**src/rtl/dmem_uart_tx.sv**
```systemverilog
// dmem_uart_tx: dmem-mapped UART transmitter with a small TX FIFO.
// Register map by I_addr[3:2]: 0 TXDATA (wo), 1 STATUS (ro), 2 BAUDDIV (rw), 3 reserved.
// Define UART_PARITY_EN to add an even-parity bit between DATA and STOP.
module dmem_uart_tx #(
  parameter int CLK_HZ     = 48000000,
  parameter int BAUD       = 115200,
  parameter int FIFO_DEPTH = 8
) (
  input  logic        I_clk,
  input  logic        I_rst,
  input  logic        I_sel,
  input  logic [31:0] I_addr,
  input  logic [31:0] I_data,
  input  logic [3:0]  I_mask,
  input  logic        I_we,
  output logic [31:0] O_data,
  output logic        O_stall,
  output logic        O_tx,
  output logic        O_irq
);

  localparam int          PW      = $clog2(FIFO_DEPTH);
  localparam logic [15:0] DIV0    = 16'(CLK_HZ / BAUD);
  localparam logic [PW:0] PTR_ONE = (PW + 1)'(1);

  typedef enum logic [2:0] {
    ST_IDLE,
    ST_START,
    ST_DATA,
`ifdef UART_PARITY_EN
    ST_PARITY,
`endif
    ST_STOP
  } state_t;

  state_t state_q, state_d;

  logic [7:0]  mem [FIFO_DEPTH];
  logic [PW:0] wr_ptr, rd_ptr, level;
  logic        full, empty, push, pop, wr_acc;
  logic [7:0]  head;
  logic [15:0] div_q, div_new;
  logic [15:0] baud_cnt;
  logic [2:0]  bit_cnt;
  logic [7:0]  shreg;
  logic        bit_end, busy;
  logic [3:0]  lvl4;
`ifdef UART_PARITY_EN
  logic        parity_q;
`endif

  logic unused_bits;
  assign unused_bits = &{1'b0, I_addr[31:4], I_addr[1:0], I_data[31:16], I_mask[3:2]};

  assign empty   = (wr_ptr == rd_ptr);
  assign full    = (wr_ptr[PW] != rd_ptr[PW]) && (wr_ptr[PW-1:0] == rd_ptr[PW-1:0]);
  assign level   = wr_ptr - rd_ptr;
  assign lvl4    = 4'(level);
  assign head    = mem[rd_ptr[PW-1:0]];
  assign wr_acc  = I_sel && I_we && (I_addr[3:2] == 2'd0) && I_mask[0];
  assign push    = wr_acc && !full;
  assign O_stall = wr_acc && full;
  assign pop     = (state_q == ST_IDLE) && !empty;
  assign bit_end = (baud_cnt == '0);
  assign O_irq   = empty && !busy;

  // FIFO storage (no reset needed; validity tracked by pointers)
  always_ff @(posedge I_clk) begin
    if (push) mem[wr_ptr[PW-1:0]] <= I_data[7:0];
  end

  // FIFO pointers
  always_ff @(posedge I_clk or posedge I_rst) begin
    if (I_rst) begin
      wr_ptr <= '0;
      rd_ptr <= '0;
    end else begin
      if (push) wr_ptr <= wr_ptr + PTR_ONE;
      if (pop)  rd_ptr <= rd_ptr + PTR_ONE;
    end
  end

  // BAUDDIV byte-merge with clamp to a minimum of 2
  always_comb begin
    div_new = {I_mask[1] ? I_data[15:8] : div_q[15:8],
               I_mask[0] ? I_data[7:0]  : div_q[7:0]};
    if (div_new < 16'd2) div_new = 16'd2;
  end

  // BAUDDIV register; counters pick it up at the next bit reload
  always_ff @(posedge I_clk or posedge I_rst) begin
    if (I_rst) div_q <= DIV0;
    else if (I_sel && I_we && (I_addr[3:2] == 2'd2) && (|I_mask[1:0])) div_q <= div_new;
  end

  // FSM state register
  always_ff @(posedge I_clk or posedge I_rst) begin
    if (I_rst) state_q <= ST_IDLE;
    else       state_q <= state_d;
  end

  // FSM next-state logic
  always_comb begin
    state_d = state_q;
    case (state_q)
      ST_IDLE:   if (!empty) state_d = ST_START;
      ST_START:  if (bit_end) state_d = ST_DATA;
`ifdef UART_PARITY_EN
      ST_DATA:   if (bit_end && bit_cnt == 3'd7) state_d = ST_PARITY;
      ST_PARITY: if (bit_end) state_d = ST_STOP;
`else
      ST_DATA:   if (bit_end && bit_cnt == 3'd7) state_d = ST_STOP;
`endif
      ST_STOP:   if (bit_end) state_d = ST_IDLE;
      default:   state_d = ST_IDLE;
    endcase
  end

  // Shifter, bit counter and baud down-counter
  always_ff @(posedge I_clk or posedge I_rst) begin
    if (I_rst) begin
      baud_cnt <= '0;
      bit_cnt  <= '0;
      shreg    <= '0;
`ifdef UART_PARITY_EN
      parity_q <= 1'b0;
`endif
    end else if (pop) begin
      shreg    <= head;
      baud_cnt <= div_q - 16'd1;
      bit_cnt  <= '0;
`ifdef UART_PARITY_EN
      parity_q <= ^head;
`endif
    end else if (state_q != ST_IDLE) begin
      if (bit_end) begin
        baud_cnt <= div_q - 16'd1;
        if (state_q == ST_DATA) begin
          shreg   <= {1'b0, shreg[7:1]};
          bit_cnt <= bit_cnt + 3'd1;
        end
      end else begin
        baud_cnt <= baud_cnt - 16'd1;
      end
    end
  end

  // FSM outputs: line level and busy, decoded from the registered state
  always_comb begin
    O_tx = 1'b1;
    busy = 1'b1;
    case (state_q)
      ST_IDLE:   busy = 1'b0;
      ST_START:  O_tx = 1'b0;
      ST_DATA:   O_tx = shreg[0];
`ifdef UART_PARITY_EN
      ST_PARITY: O_tx = parity_q;
`endif
      default:   O_tx = 1'b1;
    endcase
  end

  // Read data mux
  always_comb begin
    O_data = '0;
    if (I_sel) begin
      case (I_addr[3:2])
        2'd1:    O_data = {24'd0, lvl4, 1'b0, empty, full, busy};
        2'd2:    O_data = {16'd0, div_q};
        default: O_data = '0;
      endcase
    end
  end

endmodule
```
**config.mk**
```make
export PLATFORM = ihp-sg13g2
export DESIGN_NAME = dmem_uart_tx
export DESIGN_NICKNAME = d
export VERILOG_FILES = /design/src/rtl/dmem_uart_tx.sv
export SDC_FILE = /design/constraint.sdc
export NUM_CORES = 1
export LEC_CHECK = 0
export ABC_AREA = 1
export BUFFER_PORTS_ARGS = -buffer_cell sg13g2_buf_4
export CAP_MARGIN = 10
export CELL_PAD_IN_SITES_DETAIL_PLACEMENT = 0
export CELL_PAD_IN_SITES_GLOBAL_PLACEMENT = 1
export CORE_MARGIN = 20
export CORE_UTILIZATION = 40
export CTS_CLUSTER_SIZE = 6
export DETAILED_ROUTE_END_ITERATION = 6
export GPL_TIMING_DRIVEN = 0
export PLACE_DENSITY_LB_ADDON = 0.25
export SLEW_MARGIN = 0
export SYNTH_ARGS = -nofsm -noshare
export SYNTH_HDL_FRONTEND = slang
export SYNTH_SLANG_ARGS = --single-unit
```
**constraint.sdc**
```tcl
create_clock -name I_clk -period 1.81 [get_ports I_clk]
set_input_delay 0.362 -clock I_clk [delete_from_list [all_inputs] [get_ports I_clk]]
set_output_delay 0.362 -clock I_clk [all_outputs]
set_load 0.05 [all_outputs]
```
# Word level (Yosys, flattened, before mapping)

Memories as Yosys holds them, arrays and structs flattened.
Cells that the tools add are included.

Logic and storage cells: 76
Output and inout port bits: 35
Bits in registers: 54
Memories: 1
Memory bits (writable): 64

Muxes and demuxes: 25
Add/subtract/negate cells: 6
Reduce and logical (&&, ||, !) cells: 23
Equal/unequal tests: 13
$lt $le $gt $ge: 1

Memory list:

| name | depth | width | read ports | clocked after Yosys merged registers in | write ports | line | source |
|---|---|---|---|---|---|---|---|
| mem  | 8     | 8     | 1          | 0                                       | 1           | 38   | `logic [7:0] mem [FIFO_DEPTH];` |

Operators by type and width:

| cell                  | count |
|---|---|
| $mux 16               | 5 |
| $mux 8                | 6 |
| $pmux 16 s2           | 1 |
| $sub 16x1->16 const B | 2 |
| $mux 3                | 8 |
| $logic_not 16->1      | 1 |
| $lt 16x2->1 const B   | 1 |
| $pmux 3 s4            | 1 |
| $logic_and 1x1->1     | 11 |
| $add 4x1->4 const B   | 2 |
| $ne 2x2->1 const B    | 4 |
| $eq 3x2->1 const B    | 2 |
| $reduce_bool 2->1     | 3 |
| $eq 4x4->1            | 1 |
| $reduce_and 4->1      | 1 |
| $sub 4x4->4           | 1 |
| $add 3x1->3 const B   | 1 |
| $eq 3x1->1 const B    | 1 |
| $eq 3x3->1            | 1 |
| $eq 3x3->1 const B    | 1 |
| $logic_not 3->1       | 1 |
| $mux 1                | 3 |
| $reduce_and 3->1      | 1 |
| $reduce_bool 3->1     | 1 |
| other kinds (7)       | 8 |

# Longest topological paths before layout

Gate-level depths: netlist of run 1.

Depth after elaboration: 6
Mapped depth: 14

# Least setup slack after synthesis of run 1

Ideal clock, no wire load.

Kind: register to register
Start point: reg baud_cnt[0]
End point: reg bit_cnt[0]
Setup slack: 10 ps
Clock period less this slack: 1800 ps
Buffers on the path: 2
Stages on the path, launching flop included: 13
Data arrival time: 1677 ps
Required time: 1687 ps
Cell sequence: dfrbpq_1 -> nor2_2 -> nand4_1 -> nor3_2 -> nand4_1 -> nor3_2 -> nand4_1 -> nor2_2 -> nand2_2 -> nand2_2 -> buf_8 -> buf_16 -> o21ai_1

Cells in the longest elaborated chain, start to end: 3

Ends and longest elaborated chain:

| element                            | line | source |
|---|---|---|
| start: declaration                 | 43   | `logic [15:0] baud_cnt;` |
| start signal: assignment           | 130  | `baud_cnt <= div_q - 16'd1;` |
| start signal: assignment           | 137  | `baud_cnt <= div_q - 16'd1;` |
| start signal: assignment           | 143  | `baud_cnt <= baud_cnt - 16'd1;` |
| $logic_not 16->1                   | 64   | `assign bit_end = (baud_cnt == '0);` |
| $reduce_bool 2->1 (no source line) | --   |  |
| $reduce_and 3->1 (no source line)  | --   |  |
| end signal: assignment             | 140  | `bit_cnt <= bit_cnt + 3'd1;` |
| end: declaration                   | 44   | `logic [2:0] bit_cnt;` |

No other way between the ends.
A chain may end at the register's enable or synchronous reset.

# Worst setup path after layout of run 1

Start point: reg rd_ptr[2]
End point: out O_data[7]

Cells in the longest elaborated chain, start to end: 3

Ends and longest elaborated chain:

| element                  | line | source |
|---|---|---|
| start: declaration       | 39   | `logic [PW:0] wr_ptr, rd_ptr, level;` |
| start signal: assignment | 79   | `if (pop) rd_ptr <= rd_ptr + PTR_ONE;` |
| $sub 4x4->4              | 57   | `assign level = wr_ptr - rd_ptr;` |
| $pmux 16 s2              | 167  | `case (I_addr[3:2])` |
| $mux 16                  | 166  | `if (I_sel) begin` |
| end: declaration         | 16   | `output logic [31:0] O_data,` |

No other way between the ends.

==> summary.txt, run 1 <==
Dpl cell area: 12900 µm²
Vias in the first global route: 5991
TNS Setup: 0 ps
Pwr Total: 8980 µW
Gr usage total: 8.13%
Avg Cell Area, Syn: 14.7 µm²
Setup CP Type: flip-flop to primary output
Placement Rows: 44
Routed WL per cell: 25.3 µm
Final slew viol count: 0
Logic pwr share: 10.8%
Drt drc: 0
Setup ws final: 32.1 ps
Remaining global-route overflow: 0
Die X: 209 µm
Port Buffer Count: 40
First-pass GRT wire length: 40700 µm
RSZ-0062 raised after global routing: true
Synth area leaders: dfrbpq_1 (50%), nand2_1 (11%), o21ai_1 (9.8%)
CP startpoint: rd_ptr[2]
Number of max-cap violations: 0
Dpl ws: -901 ps
Layout cell share with drive strength beyond 1: 16.8%
Psw: 1870 µW
Register area share after synthesis: 50.1%
Post-route cell area: 15400 µm²
Launching point of the worst reg2reg path: rd_ptr[0]
Crit end category: primary output
Startpoint types: flip-flop
Die Y: 209 µm
Share of total power in the clock network: 41.4%
Final min period: 1780 ps
End of the critical path: O_data[7]
Int Power: 7110 µW
Netlist cell types: 31
Worst Skew: 4.42 ps
CTS HTree Levels: 5
Routed WL: 26600 µm
Final Hold Viols: 0
Syn. warnings: 1
Worst-Skew Late Latency: 370 ps
Sw frac: 20.8%
Critical Path AT: 1420 ps
Worst Hold Class: input pin to flip-flop
Pleak: 0.890 µW
Worst-margin pin slew: 342 ps
Die Area: 43700 µm²
Worst path required time: 1450 ps
PD cells: 584 nW/µm²
Run status: complete, but fails checks
Max Clk Rate: 562 MHz
Max FO, Critical Path: 3
Worst R2R Path Depth: 14
Synthesized flop and latch total: 117
Area grow syn2layout: 34.4%
Initial antenna violation count: 0
Placer Congestion: 0.482
Final Net Count: 1112
Routed Antenna Nets: 0
Endpoints failing setup: 0
Pins over their fanout limit: 1
DP HPWL: 19400 µm
Inserted Diodes: 0
Syn Inst Count: 776
TritonCTS clock tree: done
DR vias: 5925
Final period util: 98.2%
Clock sinks: 117
CORE AREA: 28000 µm²
CTS buffer count: 49
Max-Slew Margin vs Limit: 86.3%
Seq pwr share: 47.9%
Worst R2R Setup Slack: 80 ps
Tap Cells: 0
Initial cell density of the core: 40.8%
Violated checks: fanout limit
Top Ports: 107
1st-iter DRT viols: 283
Largest net degree at the start of global routing: 17
Root Driver: buf_8
Reg clk slew, reported paths: 20 ps
Via/cell ratio: 5.65
Synthesized area: 11400 µm²
Pre-antenna DRT Iters: 4
Worst IR Drop VDD: 10.9 mV
Clock buffer depth: 3
Area leader, netlist: dfrbpq_1
Reg2reg end: baud_cnt[4]
Post-synth top area share: 50.1%
## per-stage QoR
stage          instances  hold WS [ps]  utilization (%)
2_1_floorplan        854           266                -
3_3_place_gp         894           276             44.9
3_5_place_dp         937           280             46.0
4_1_cts             1018           164             52.9
5_1_grt             1049           164             54.9
6_report            1049           182             54.9
## how the worst min path moves through the flow
stage / cells past startpoint / from / slack [ps] / end
after floorplan: 1 / rd_ptr[3] / 270 / rd_ptr[3]
after global placement: 2 / mem[6][7] / 280 / mem[6][7]
after detailed placement: 2 / mem[6][7] / 280 / mem[6][7]
after CTS: 3 / I_data[4] / 160 / mem[5][4]
after global routing: 3 / I_data[4] / 160 / mem[5][4]
final: 3 / I_data[4] / 180 / mem[5][4]
## sequential cells by signal, summed over array words and instances, names as in the netlist
| name | cells |
|---|---|
| bit_cnt | 3 |
| div_q | 16 |
| wr_ptr | 4 |
| rd_ptr | 4 |
| baud_cnt | 16 |
| mem | 64 |
| state_q | 2 |
| shreg | 8 |
## what timing repair did
action	in CTS	in global routing
hold buffers	0	0
endpoints found under the setup margin	102	70
setup buffers	27	33
resized for setup	46	54
cloned	0	0
pin swaps	13	24
## layout make-up
class	instances	area (µm²)
multi-input combinational	523	4930
sequential	117	5750
tie	80	581
buffer	51	483
timing repair buffer	141	1630
inverter	77	443
fill	1600	12600
clock inverter	11	59.9
clock buffer	49	1500
## power by group through the flow
| stage | Sequential, µW | Clock, µW | Combinational (µW) |
|---|---|---|---|
| floorplan | 4230 | 0 | 670 |
| global placement | 4290 | 0 | 880 |
| detailed placement | 4290 | 0 | 900 |
| CTS | 4300 | 3730 | 903 |
| global route | 4330 | 3880 | 1080 |
| finish | 4300 | 3710 | 966 |
## worst max-delay path, stage by stage, from the launching register on
cell and delay [ps]:
dfrbpq_2 190, buf_8 80, inv_8 20, nor2_2 70, buf_1 90, buf_1 70
buf_1 70, a21oi_2 40, a21oi_1 80, o21ai_1 120, o21ai_1 70, buf_4 150
## cells in the mapped netlist, drive strengths merged
cell type	number
or2	1
a21oi	35
inv	77
a21o	7
nand3	38
o21ai	123
dfrbpq	117
tiehi	1
a22oi	8
tielo	1
a221oi	12
nand4	9
nor3	11
nand2	170
nor4	3
nand3b	2
xnor2	23
nor2b	11
mux2	12
nand2b	4
buf	57
and2	2
xor2	6
nor2	46
## layout by cell type (no fill, tap or decap), types with 2 or more instances in the layout
cell type  instances
a21o_1             7
a21oi_1           31
a21oi_2            4
a221oi_1          12
a22oi_1            8
and2_1             2
buf_1            120
buf_16            22
buf_2             15
buf_4             41
buf_8             43
dfrbpq_1         108
dfrbpq_2           9
inv_1             83
inv_2              3
mux2_1            12
nand2_1          150
nand2_2           20
nand2b_1           4
nand3_1           38
nand3b_1           2
nand4_1            9
nor2_1            34
nor2_2            12
nor2b_1           11
nor3_1             6
nor3_2             5
nor4_1             3
o21ai_1          123
tiehi             64
tielo             16
xnor2_1           23
xor2_1             6
## logic make-up (layout without fill, tap and decap cells)
kind of cell | Yosys count | after routing | synth area share, %
compound gates | 185 | 185 | 15.6
xor+xnor | 29 | 29 | 3.68
buf+inv | 134 | 329 | 7.84
flops | 117 | 117 | 50.1
mux | 12 | 12 | 1.90
other cells | 2 | 80 | 0.127
simple gates | 297 | 297 | 20.8
## per-layer routing
metal	routed length [µm]	global-route usage (%)
Metal5	11	0
Metal3	11000	12.5
Metal2	14900	20.8
Metal4	688	0.201
(Power assumes the default switching activity.)
==> run 2: changes to the inputs <==
--- a/config.mk
+++ b/config.mk
@@ -6,17 +6,16 @@
 export NUM_CORES = 1
 export LEC_CHECK = 0
 export ABC_AREA = 1
-export BUFFER_PORTS_ARGS = -buffer_cell sg13g2_buf_4
 export CAP_MARGIN = 10
 export CELL_PAD_IN_SITES_DETAIL_PLACEMENT = 0
 export CELL_PAD_IN_SITES_GLOBAL_PLACEMENT = 1
 export CORE_MARGIN = 20
-export CORE_UTILIZATION = 40
+export CORE_UTILIZATION = 41
 export CTS_CLUSTER_SIZE = 6
 export DETAILED_ROUTE_END_ITERATION = 6
+export DONT_BUFFER_PORTS = 1
 export GPL_TIMING_DRIVEN = 0
 export PLACE_DENSITY_LB_ADDON = 0.25
-export SLEW_MARGIN = 0
 export SYNTH_ARGS = -nofsm -noshare
 export SYNTH_HDL_FRONTEND = slang
 export SYNTH_SLANG_ARGS = --single-unit
==> summary.txt, run 2 (same netlist as run 1, synthesis figures left out) <==
DP HPWL: 19200 µm
Placer Congestion: 0.481
Number of max-cap violations: 0
Crit end category: primary output
Top Ports: 107
Initial antenna violation count: 0
Max FO, Critical Path: 4
Worst path required time: 1450 ps
Pre-antenna DRT Iters: 6
Drt drc: 0
Vias in the first global route: 5845
Crit-path leading delay family: compound AO/OA/AOI/OAI gates
Port Buffer Count: 0
Worst Hold Class: input pin to flip-flop
Register area: 5750 µm²
CP Cell Sequence: xnor2_1 -> inv_1 -> a21oi_2 -> a21oi_2 -> a21oi_2 -> a21oi_2 -> o21ai_1 -> o21ai_1
Worst IR Drop VDD: 7.39 mV
Die Area: 42900 µm²
RSZ-0062 raised after global routing: true
Routed Antenna Nets: 0
CORE AREA: 27100 µm²
Final period util: 102%
Root Driver: buf_8
Inserted Diodes: 0
Final Hold Viols: 0
Area grow syn2layout: 28.7%
Max-Slew Margin vs Limit: 74.6%
Pwr Total: 8930 µW
Clock sinks: 117
Clock buffer depth: 3
Layout cell share with drive strength beyond 1: 13.9%
Initial cell density of the core: 42.3%
Final min period: 1840 ps
CP dominant cell by count: a21oi_2
Routed WL: 25400 µm
CTS Hold Bufs: 0
Area of the multi-input gates: 4950 µm²
Die X: 207 µm
Non-filler instance count after layout: 1008
Routed WL per cell: 25.2 µm
1st-iter DRT viols: 330
Max Clk Rate: 543 MHz
Fillers: 1551
CTS HTree Levels: 5
DR vias: 5815
PD cells: 607 nW/µm²
Setup ws final: -30.0 ps
Critical Path AT: 1480 ps
Placement Rows: 43
Via/cell ratio: 5.77
Critical path buffers and inverters: 1
Most common cell after layout, fill and taps aside: nand2_1
Startpoint types: flip-flop
Largest net degree at the start of global routing: 17
Violated checks: fanout limit, setup timing
Tap Cells: 0
Most frequent cells in the layout: nand2_1 (145), buf_1 (126), o21ai_1 (123)
Max reg flops: 64
Gr usage total: 8.02%
Final slew viol count: 0
Run status: complete, but fails checks
Setup CP Type: flip-flop to primary output
CTS buffer count: 49
Endpoints failing setup: 10
Reg clk slew, reported paths: 20 ps
Pins over their fanout limit: 1
Worst-margin pin slew: 638 ps
Remaining global-route overflow: 0
Final Net Count: 1071
Worst stage delay on the critical path: 340 ps
Worst-Skew Late Latency: 370 ps
Slowest cell on crit path: o21ai_1
Placed Cells: 897
Die Y: 207 µm
TritonCTS clock tree: done
Pleak: 0.862 µW
First-pass GRT wire length: 39000 µm
Worst Skew: 16.0 ps
## run 2: changes by cell type in the layout (fill, tap and decap cells not counted), sizes merged
cell,delta
buf,-41
## run 2: stage by stage
stage | area [µm²] | utilization, % | hold WS [ps] | setup WS, ps | TNS [ps]
CTS | 14400 | 53.2 | 114 | -55.7 | -77.0
floorplan | 12000 | - | 266 | 10.2 | 0
global route | 14700 | 54.4 | 120 | -161 | -2540
finish | 14700 | 54.4 | 139 | -30.0 | -94.3
detailed placement | 12300 | 45.5 | 280 | -939 | -26530
global placement | 12000 | 44.3 | 278 | -372 | -19540
## run 2: path summary, 6_finish.rpt
path	startpoint	to	slack (ps)	cells past startpoint
setup reg to reg	baud_cnt[2]	baud_cnt[10]	-10	17
max in group asynchronous	I_rst	div_q[10]	860	4
min in group asynchronous	I_rst	wr_ptr[2]	340	2
setup / recovery	rd_ptr[1]	O_data[7]	-30	8
hold / removal	I_data[1]	mem[5][1]	140	2
hold reg to reg	rd_ptr[3]	rd_ptr[3]	280	1
## run 2: area by class of cell
class / count / area share [%]
inverter: 77 / 3.02
clock inverter: 11 / 0.407
tie: 80 / 3.94
buffer: 52 / 3.18
sequential: 117 / 39.1
clock buffer: 49 / 10.2
multi-input combinational: 523 / 33.6
timing repair buffer: 99 / 6.53
## run 2: repair_timing
item	in CTS	in global routing
gates cloned	0	0
endpoints found under the setup margin	89	83
setup buffers	44	20
pin swaps	17	27
resized for setup	56	46
## run 2: report_power, final
group          internal, µW  total (µW)  switching (µW)
sequential             4100        4300             201
combinational           368         971             603
clock                  2630        3660            1030
total                  7100        8930            1830
## run 2: layer usage
layer / wire length (µm) / track usage [%] / vias up / share of wire (%)
Metal5: 29 / 0 / - / 0.11
Metal4: 806 / 0 / 3 / 3.2
Metal3: 10100 / 12.0 / 120 / 40
Metal2: 14500 / 21.1 / 2668 / 57
Metal1: - / - / 3024 / -
## run 2: worst register-to-register path, delay by kind of cell, from the launching register on
kind	cells	stage delay (ps)
DFF	1	190
and+or+nand+nor	10	870
buffers and inverters	7	660
==> run 3: changes to the inputs <==
==> constraint.sdc (replaced) <==
create_clock -name I_clk -period 2.05 [get_ports I_clk]
set_input_delay 0.41 -clock I_clk [delete_from_list [all_inputs] [get_ports I_clk]]
set_output_delay 0.41 -clock I_clk [all_outputs]
set_load 0.05 [all_outputs]
==> summary.txt, run 3 (same netlist as run 1, synthesis figures left out) <==
1st-iter DRT viols: 244
Gr usage total: 7.82%
Root Driver: buf_8
Violated checks: fanout limit
Via/cell ratio: 5.76
Pleak: 0.882 µW
Area of the multi-input gates: 4850 µm²
Placer Congestion: 0.481
PD cells: 550 nW/µm²
Placement Rows: 43
CTS Hold Bufs: 0
Worst IR Drop VDD: 11.6 mV
Pre-antenna DRT Iters: 4
Routed WL per cell: 25.3 µm
Slowest cell on crit path: nor2b_1
Final slew viol count: 0
Layout cell share with drive strength beyond 1: 9.30%
RSZ-0062 raised after global routing: true
Startpoint types: flip-flop
CTS buffer count: 49
Clock buffer depth: 3
Die Y: 207 µm
Max-Slew Margin vs Limit: 75.1%
Placed Cells: 897
Worst stage delay on the critical path: 400 ps
CTS HTree Levels: 5
Worst path required time: 1640 ps
Final Net Count: 1042
Largest net degree at the start of global routing: 17
Crit-path leading delay family: simple AND/OR/NAND/NOR gates
Util after Layout: 52.3%
Max Clk Rate: 517 MHz
CP dominant cell by count: nor2_2
Routed WL: 24700 µm
TritonCTS clock tree: done
DP HPWL: 19200 µm
Number of max-cap violations: 0
Vias in the first global route: 5736
Endpoints failing setup: 0
Top Ports: 107
Most frequent cells in the layout: nand2_1 (165), o21ai_1 (123), dfrbpq_1 (113)
Max reg flops: 64
Critical path buffers and inverters: 3
Worst Skew: 6.75 ps
Routed Antenna Nets: 0
Tap Cells: 0
Setup ws final: 117 ps
Die X: 207 µm
DR vias: 5643
Drt drc: 0
Register area: 5740 µm²
Area grow syn2layout: 23.8%
Final min period: 1930 ps
Fillers: 1595
Setup CP Type: flip-flop to primary output
Crit end category: primary output
Non-filler instance count after layout: 979
Reg clk slew, reported paths: 20 ps
Pins over their fanout limit: 1
Die Area: 42900 µm²
Most common cell after layout, fill and taps aside: nand2_1
Worst-margin pin slew: 625 ps
Initial cell density of the core: 42.3%
CORE AREA: 27100 µm²
Remaining global-route overflow: 0
Clock sinks: 117
Dpl ws: -699 ps
First-pass GRT wire length: 38000 µm
Critical Path AT: 1520 ps
Port Buffer Count: 0
Run status: complete, but fails checks
Worst-Skew Late Latency: 370 ps
Max FO, Critical Path: 8
Worst Hold Class: input pin to flip-flop
Initial antenna violation count: 0
Final period util: 94.3%
CP Cell Sequence: buf_8 -> inv_2 -> nor2_2 -> nor2_2 -> nand3_1 -> nand2b_1 -> buf_2 -> nor2b_1
Final Hold Viols: 0
Inserted Diodes: 0
==> run 3: cell types whose count changed in the layout (fill, tap and decap cells not counted), moves of 5 or more <==
cell / before / now
buf_1: 126 / 106
nand2_1: 145 / 165
nand2_2: 25 / 5
dfrbpq_1: 106 / 113
dfrbpq_2: 11 / 4
inv_1: 80 / 86
buf_8: 40 / 35
nor2_1: 34 / 39
nor2_2: 12 / 7
==> run 3: layer usage <==
layer	share of wire (%)	vias up	global-route usage, %	wire length (µm)
Metal5	0	-	0	0
Metal4	2.4	0	0.0209	582
Metal3	41	105	11.9	10100
Metal2	57	2575	20.3	14100
Metal1	-	2963	-	-
==> run 3: path summary, 6_finish.rpt <==
check                               start      endpoint  slack (ps)  cells after the start
min in group asynchronous           I_rst     wr_ptr[2]         380                      2
worst max-delay path            rd_ptr[2]       O_stall         120                      8
worst min-delay path            I_data[1]     mem[5][1]         180                      2
worst max register to register   div_q[0]  baud_cnt[15]         160                     11
worst min register to register  mem[4][3]     mem[4][3]         280                      2
max in group asynchronous           I_rst     div_q[11]        1060                      4
==> run 3: timing repair <==
action | in CTS | in global routing
pin swaps | 9 | 13
endpoints found under the hold margin | 0 | 0
resized for setup | 17 | 13
setup buffers | 10 | 16
setup endpoints to repair | 35 | 62
==> run 3: stage by stage <==
stage / power [µW] / cell area [µm²] / hold WS, ps / TNS (ps)
2_1_floorplan: 4330 / 12000 / 266 / 0
3_3_place_gp: 4500 / 12000 / 278 / -2370
3_5_place_dp: 4540 / 12300 / 280 / -11530
4_1_cts: 7780 / 14000 / 162 / 0
5_1_grt: 8060 / 14200 / 162 / -223
6_report: 7780 / 14200 / 184 / 0
==> run 3: cell type report <==
type | instances | area share (%)
tie cells | 80 | 4.10
clock buffers | 49 | 10.6
clock inverters | 11 | 0.423
inverters | 77 | 3.01
flip-flops and latches | 117 | 40.5
plain buffers | 53 | 3.17
multi-input cells | 523 | 34.2
repair buffers | 69 | 3.91
==> run 3: power breakdown <==
group / internal [µW] / switching (µW) / total [µW]
logic: 278 / 483 / 761
registers: 3610 / 180 / 3790
clock network: 2320 / 908 / 3230
